$ cat config.mk
export PLATFORM = asap7
export DESIGN_NAME = rle_decoder_flat
export DESIGN_NICKNAME = d
export VERILOG_FILES = /design/src/rtl/rle_decoder_if.sv /design/src/rtl/rle_decoder.sv /design/src/flat_wrapper.sv
export SDC_FILE = /design/constraint.sdc
export NUM_CORES = 1
export LEC_CHECK = 0
export ABC_AREA = 1
export BUFFER_PORTS_ARGS = -buffer_cell BUFx2_ASAP7_75t_R
export CAP_MARGIN = 0
export CORE_MARGIN = 1
export CORE_UTILIZATION = 50
export CORNER = BC
export CTS_BUF_LIST = BUFx8_ASAP7_75t_R
export DETAILED_ROUTE_END_ITERATION = 10
export GPL_TIMING_DRIVEN = 0
export PLACE_DENSITY = 0.83
export SYNTH_ARGS = -nofsm -noshare
export SYNTH_HDL_FRONTEND = slang
export SYNTH_SLANG_ARGS = --single-unit
$ cat constraint.sdc
# times in ps, capacitances in fF
create_clock -name clk -period 730 [get_ports clk]
set_input_delay 146 -clock clk [delete_from_list [all_inputs] [get_ports clk]]
set_output_delay 146 -clock clk [all_outputs]
set_load 2 [all_outputs]
$ cat src/rtl/rle_decoder_if.sv
// Memory port A bundle between the RLE decoder (master) and a single-port synchronous RAM (slave).
interface rle_decoder_if;
    logic        port_A_clk;
    logic [31:0] port_A_data_in;
    logic [31:0] port_A_data_out;
    logic [15:0] port_A_addr;
    logic        port_A_we;

    modport master (
        output port_A_clk,
        output port_A_data_in,
        output port_A_addr,
        output port_A_we,
        input  port_A_data_out
    );

    modport slave (
        input  port_A_clk,
        input  port_A_data_in,
        input  port_A_addr,
        input  port_A_we,
        output port_A_data_out
    );
endinterface

$ cat src/rtl/rle_decoder.sv
// Run-length decoder: reads (symbol, count) byte pairs from memory and writes the expanded
// byte stream back as little-endian 32-bit words through the shared memory port.
module rle_decoder (
    input  logic          clk,
    input  logic          reset,
    input  logic          start,
    input  logic [31:0]   rle_addr,
    input  logic [31:0]   rle_size,
    input  logic [31:0]   message_addr,
    output logic [31:0]   message_size,
    output logic          done,
    rle_decoder_if.master port_a
);

    typedef enum logic [2:0] {
        StIdle, StRdReq, StRdWait, StExpand, StWr, StFlush, StDone
    } state_e;

    state_e      state_q, state_d;
    logic [31:0] src_q, src_d;
    logic [31:0] len_q, len_d;
    logic [31:0] dst_q, dst_d;
    logic [31:0] bi_q, bi_d;
    logic [31:0] word_q, word_d;
    logic        wv_q, wv_d;
    logic [7:0]  sym_q, sym_d;
    logic        have_sym_q, have_sym_d;
    logic [7:0]  cnt_q, cnt_d;
    logic [31:0] asm_q, asm_d;
    logic [2:0]  asm_n_q, asm_n_d;
    logic [31:0] wr_n_q, wr_n_d;
    logic [31:0] size_q, size_d;

    logic        in_end;
    logic        run_end;
    logic [7:0]  cur_byte;
    logic [31:0] addr_full;
    logic        addr_unused;

    // in_end: every whole pair has been parsed; a trailing odd byte is never consumed
    assign in_end   = (bi_q >= len_q);
    assign run_end  = (cnt_q == 8'd0) && in_end;
    assign cur_byte = word_q[{bi_q[1:0], 3'b000} +: 8];

    always_ff @(posedge clk or posedge reset) begin
        if (reset) begin
            state_q <= StIdle;
        end else begin
            state_q <= state_d;
        end
    end

    always_comb begin
        state_d = state_q;
        unique case (state_q)
            StIdle, StDone: begin
                if (start) state_d = (rle_size < 32'd2) ? StFlush : StRdReq;
            end
            StRdReq:  state_d = StRdWait;
            StRdWait: state_d = StExpand;
            StExpand: begin
                if (cnt_q != 8'd0) begin
                    if (asm_n_q == 3'd3)                 state_d = StWr;
                    else if (cnt_q == 8'd1 && in_end)    state_d = StFlush;
                end else if (in_end) begin
                    state_d = (asm_n_q != 3'd0) ? StFlush : StDone;
                end else if (!wv_q) begin
                    state_d = StRdReq;
                end
            end
            StWr:     state_d = run_end ? StDone : StExpand;
            StFlush:  state_d = StDone;
            default:  state_d = StIdle;
        endcase
    end

    always_comb begin
        src_d      = src_q;
        len_d      = len_q;
        dst_d      = dst_q;
        bi_d       = bi_q;
        word_d     = word_q;
        wv_d       = wv_q;
        sym_d      = sym_q;
        have_sym_d = have_sym_q;
        cnt_d      = cnt_q;
        asm_d      = asm_q;
        asm_n_d    = asm_n_q;
        wr_n_d     = wr_n_q;
        size_d     = size_q;
        unique case (state_q)
            StIdle, StDone: begin
                if (start) begin
                    src_d      = rle_addr;
                    len_d      = {rle_size[31:1], 1'b0};
                    dst_d      = message_addr;
                    bi_d       = '0;
                    wv_d       = 1'b0;
                    have_sym_d = 1'b0;
                    cnt_d      = '0;
                    asm_d      = '0;
                    asm_n_d    = '0;
                    wr_n_d     = '0;
                    size_d     = '0;
                end
            end
            StRdWait: begin
                word_d = port_a.port_A_data_out;
                wv_d   = 1'b1;
            end
            StExpand: begin
                if (cnt_q != 8'd0) begin
                    asm_d[{asm_n_q[1:0], 3'b000} +: 8] = sym_q;
                    asm_n_d = asm_n_q + 3'd1;
                    cnt_d   = cnt_q - 8'd1;
                    size_d  = size_q + 32'd1;
                end else if (!in_end && wv_q) begin
                    // Symbol survives a word refill when its count sits in the next word
                    if (have_sym_q) begin
                        cnt_d      = cur_byte;
                        have_sym_d = 1'b0;
                    end else begin
                        sym_d      = cur_byte;
                        have_sym_d = 1'b1;
                    end
                    bi_d = bi_q + 32'd1;
                    if (bi_q[1:0] == 2'd3) wv_d = 1'b0;
                end
            end
            StWr, StFlush: begin
                if (asm_n_q != 3'd0) begin
                    asm_d   = '0;
                    asm_n_d = '0;
                    wr_n_d  = wr_n_q + 32'd1;
                end
            end
            default: ;
        endcase
    end

    always_ff @(posedge clk or posedge reset) begin
        if (reset) begin
            src_q      <= '0;
            len_q      <= '0;
            dst_q      <= '0;
            bi_q       <= '0;
            word_q     <= '0;
            wv_q       <= 1'b0;
            sym_q      <= '0;
            have_sym_q <= 1'b0;
            cnt_q      <= '0;
            asm_q      <= '0;
            asm_n_q    <= '0;
            wr_n_q     <= '0;
            size_q     <= '0;
        end else begin
            src_q      <= src_d;
            len_q      <= len_d;
            dst_q      <= dst_d;
            bi_q       <= bi_d;
            word_q     <= word_d;
            wv_q       <= wv_d;
            sym_q      <= sym_d;
            have_sym_q <= have_sym_d;
            cnt_q      <= cnt_d;
            asm_q      <= asm_d;
            asm_n_q    <= asm_n_d;
            wr_n_q     <= wr_n_d;
            size_q     <= size_d;
        end
    end

    always_comb begin
        port_a.port_A_we      = 1'b0;
        port_a.port_A_data_in = '0;
        addr_full             = '0;
        unique case (state_q)
            StRdReq: addr_full = src_q + {bi_q[31:2], 2'b00};
            StWr, StFlush: begin
                if (asm_n_q != 3'd0) begin
                    port_a.port_A_we      = 1'b1;
                    port_a.port_A_data_in = asm_q;
                    addr_full             = dst_q + (wr_n_q << 2);
                end
            end
            default: ;
        endcase
    end

    assign port_a.port_A_addr = addr_full[15:0];
    assign port_a.port_A_clk  = clk;
    assign addr_unused        = ^addr_full[31:16];
    assign message_size       = size_q;
    assign done               = (state_q == StDone);

endmodule

$ cat src/flat_wrapper.sv
// flat-port wrapper written by rule: the top's interface ports become plain ports
module rle_decoder_flat 
  (clk, reset, start, rle_addr, rle_size, message_addr, message_size, done, port_a_port_A_clk, port_a_port_A_data_in, port_a_port_A_addr, port_a_port_A_we, port_a_port_A_data_out);
  rle_decoder_if port_a_i ();
  input  logic clk;
  input  logic reset;
  input  logic start;
  input  logic [31:0] rle_addr;
  input  logic [31:0] rle_size;
  input  logic [31:0] message_addr;
  output logic [31:0] message_size;
  output logic done;
  output wire logic [$bits(port_a_i.port_A_clk)-1:0] port_a_port_A_clk;
  output wire logic [$bits(port_a_i.port_A_data_in)-1:0] port_a_port_A_data_in;
  output wire logic [$bits(port_a_i.port_A_addr)-1:0] port_a_port_A_addr;
  output wire logic [$bits(port_a_i.port_A_we)-1:0] port_a_port_A_we;
  input wire logic [$bits(port_a_i.port_A_data_out)-1:0] port_a_port_A_data_out;
  assign port_a_port_A_clk = port_a_i.port_A_clk;
  assign port_a_port_A_data_in = port_a_i.port_A_data_in;
  assign port_a_port_A_addr = port_a_i.port_A_addr;
  assign port_a_port_A_we = port_a_i.port_A_we;
  assign port_a_i.port_A_data_out = port_a_port_A_data_out;
  rle_decoder u_core (.clk(clk), .reset(reset), .start(start), .rle_addr(rle_addr), .rle_size(rle_size), .message_addr(message_addr), .message_size(message_size), .done(done), .port_a(port_a_i));
endmodule
### After elaboration in Yosys (flattened, before gate mapping)

Cells that the tools add are included.
Widths: inputs -> output; s select.

| storage, ports and cells | value |
|---|---|
| register bits after elaboration | 247 |
| input bits | 131 |
| word-level logic and storage cells | 117 |

| operators by class | value |
|---|---|
| reductions and logical operators | 23 |
| bitwise logic cells | 2 |
| eq/ne operators | 19 |
| multiplexer cells | 46 |
| add/subtract/negate cells | 8 |
| magnitude comparators | 2 |
| shift-type cells | 3 |

Operators with widths:

| operator | count |
|---|---|
| $mux 32 | 9 |
| $pmux 32 s2 | 3 |
| $add 32x1->32 const B | 3 |
| $pmux 32 s3 | 1 |
| $mux 3 | 11 |
| $add 16x16->16 | 2 |
| $bwmux 32 | 1 |
| $ge 32x32->1 | 1 |
| $lt 32x2->1 const B | 1 |
| $mux 8 | 4 |
| $pmux 16 s2 | 1 |
| $shift 8x7->32 const A | 1 |
| $shiftx 32x6->8 | 1 |
| $shiftx 8x7->32 | 1 |
| $pmux 3 s6 | 1 |
| $mux 16 | 1 |
| $pmux 8 s2 | 1 |
| $reduce_and 4->1 | 4 |
| $eq 3x2->1 const B | 3 |
| $eq 3x3->1 const B | 3 |
| $mux 1 | 9 |
| $pmux 3 s3 | 1 |
| $reduce_and 3->1 | 3 |
| $reduce_bool 3->1 | 3 |
| other kinds (23) | 34 |

### Longest topological paths before layout

| logic depth | value |
|---|---|
| depth after elaboration | 6 |
| depth in mapped cells | 15 |
| depth with buffers taken out | 14 |

==> impl_results.md <==
* Outcome: complete, no violations
* Leakage at approximately 160 nW
* Worst slack, placed at just under 200 ps
* Most common cell after layout, fill and taps aside: BUFx2
* Max-cap violations at 0
* Post-CTS sizing at 0
* Worst-Margin Slew at about 140 ps
* R2R cell count at 11
* Int Power at between 0.0005 and 0.0006 W
* Initial drt markers at a little over 400
* Syn_area_per_cell at 0.133 sq um
* Drt drc at 0
* Share of cells above drive strength 1 at 0.231
* Post-synthesis sequential area ratio at 0.396
* Hold path depth at 1
* Net count, final at roughly 2,200
* Crit Path Category: clk -> out
* Global Route Usage Sum at 0.116
* Avg WL per Cell at about 2.2 um
* Hold Buf Count CTS at 0
* Die area at ~530 sq um
* Max FO, Critical Path at 2
* Kind of start point of the critical path: clock port
* GP Congestion at approximately 0.60
* Main synth FF type: DFFASRHQNx1
* Clock share of power at 0.553
* Hold wc startpoint: u_core.wv_q
* Vias in the first global route at around 15,000
* R2R Setup Slk at around 440 ps
* Worst hold slack at 38.6 ps
* Ant. Diodes at 0
* Comb power frac at 0.049
* Final WL at 5090 um
* Port Buf Inserts at roughly 180
* Reg-to-Reg Start: u_core.state_q[1]
* Fillers at about 2,100
* Die Y at around 23 um
* Initial core utilization at 0.505
* ANT nets after route at 0
* Slew Limit Fails at 0
* Total power draw at about 0.00081 W
* Std cell rows at between 70 and 80
* Distinct cells, synth at 42
* Max_slew headroom at 0.559
* Mapped Area at roughly 220 sq um
* Synth Register Bits at between 200 and 250
* Vias after detailed routing at between 15,000 and 20,000
* Postcts setup bufs at 0
* Grt ovf at 0
* Worst-Skew Late Latency at about 84 ps
* Asr flop ratio synth at 1.00
* Hold endpoint: u_core.wv_q
* Final Setup Violations at 0
* CTS tree: done
* Data arrival, critical path at 428 ps
* Switch Pwr at between 0.0002 and 0.00025 W
* Gate count of the mapped netlist at roughly 1,700
* Core box area at 434 sq um
* Area occupied by multi-input gates at 115 sq um
* Synth warnings at 1
* Area grow syn2layout at 16.7%
* Worst Hold Class: reg -> reg
* Final setup skew at slightly below 5 ps
* Worst R2R End: u_core.bi_q[1]
* Commonest cells after routing, fill and taps aside: BUFx2, DFFASRHQNx1, TIEHIx1
* Setup ws final at around 160 ps
* Via-to-Cell Ratio at 7.29
* Max VDD drop at between 1500 and 2000 uV
* First-pass GRT wire length at roughly 8000 um
* Switching share of power at 0.264
* Post-DP HPWL at just under 4000 um
* Critical Path RT at between 500 and 600 ps
* Die span in x at 22.9 um
* IO Pins at roughly 210
* PwrDens at roughly 3200 nW/um^2
* Pre-antenna DRT Iters at 4
* Largest net degree at the start of global routing at between 50 and 60
* Clock Pin Slew Worst Setup and Hold Paths at ~12 ps
* Setup TNS at 0 ps
* Post-route insts no fill at 2,272
* Crit. End Element: output pin
* FF+latch area at roughly 87 sq um
* RSZ-0062 raised after global routing: false
* Dpl cells at between 2,000 and 2,500
* Sequential Power Share at 0.398
* Fin. Hold Viols at 0
[layer usage]
metal	vias up	track usage	wire (um)
M1	6062	-	-
M2	9077	0.266	1750
M3	1240	0.239	2550
M4	188	0.0352	618
M5	6	0.0265	169
M6	0	0	5
M7	-	0	0
[worst max-delay path, cell delays in order]
cell and delay, ps:
BUFx8 17, BUFx8 16, BUFx2 13, BUFx2 14
[through the flow]
step | instance area (sq um) | util
2_1_floorplan | 229 | -
3_3_place_gp | 247 | 0.568
3_5_place_dp | 248 | 0.571
4_1_cts | 256 | 0.589
5_1_grt | 256 | 0.589
6_report | 256 | 0.589
[cell usage after synthesis (7+ instances only)]
cell type	n	area, sq um
XNOR2x2	16	2.57
OR2x2	7	0.612
OAI21x1	107	12.5
INVx1	210	9.19
NOR2x1	216	18.9
NAND3x1	22	3.53
INVx2	11	0.642
AOI21x1	60	7.00
AND4x1	8	0.816
DFFASRHQNx1	229	86.8
BUFx2	61	4.45
BUFx6f	7	1.02
NAND2x1	186	16.3
AO32x1	39	4.55
AO21x1	163	14.3
AND2x2	37	3.24
AOI22x1	8	1.17
OA21x2	31	3.16
BUFx3	9	0.787
AND3x1	86	7.52
OR4x1	18	1.84
XOR2x2	54	8.66
OR5x1	16	1.87
[cells by family (layout without fill, tap and decap cells)]
kind of cell,after synthesis,count (layout),synth area share
and+or+nand+nor,616,616,0.263
AOI/OAI and AO/OA,419,419,0.202
buffers and inverters,306,542,0.0787
DFF,229,229,0.396
xor gates and xnor gates,73,73,0.0536
adders and majority gates,10,10,0.00731
other,1,229,0.000199
[worst max path at each step]
stage	from	endpoint	slack [ps]	cells after the start
3_3_place_gp	reset	u_core.len_q[18]	17	2
4_1_cts	clk	port_a_port_A_clk	148	4
6_report	clk	port_a_port_A_clk	156	4
3_5_place_dp	clk	port_a_port_A_clk	194	2
2_1_floorplan	reset	u_core.asm_n_q[0]	149	1
5_1_grt	clk	port_a_port_A_clk	154	4
[final cells by class]
cell class                      instances  area share
Tie cell                              229      0.0391
Tap cell                              154      0.0175
Multi-Input combinational cell       1118       0.450
Buffer                                 84      0.0288
Clock buffer                           42      0.0283
Inverter                              222      0.0388
Clock inverter                         12     0.00279
Sequential cell                       229       0.339
Timing Repair Buffer                  182      0.0557
[power groups by stage]
stage | sequential, W | combinational [W] | clock [W]
after floorplan | 0.000337 | 0.0000201 | 0.00000349
after global placement | 0.000339 | 0.0000357 | 0.00000577
after detailed placement | 0.000330 | 0.0000391 | 0.00000577
after CTS | 0.000323 | 0.0000392 | 0.000450
after global routing | 0.000323 | 0.0000423 | 0.000468
final | 0.000323 | 0.0000398 | 0.000449
[registers in the layout (all words and copies together), names as in the netlist, 14 cells and up]
name / count
u_core.bi_q: 32
u_core.wr_n_q: 14
u_core.message_size: 32
u_core.word_q: 32
u_core.asm_q: 32
u_core.src_q: 16
u_core.dst_q: 16
u_core.len_q: 31
Power figures use the tool's default switching activity.
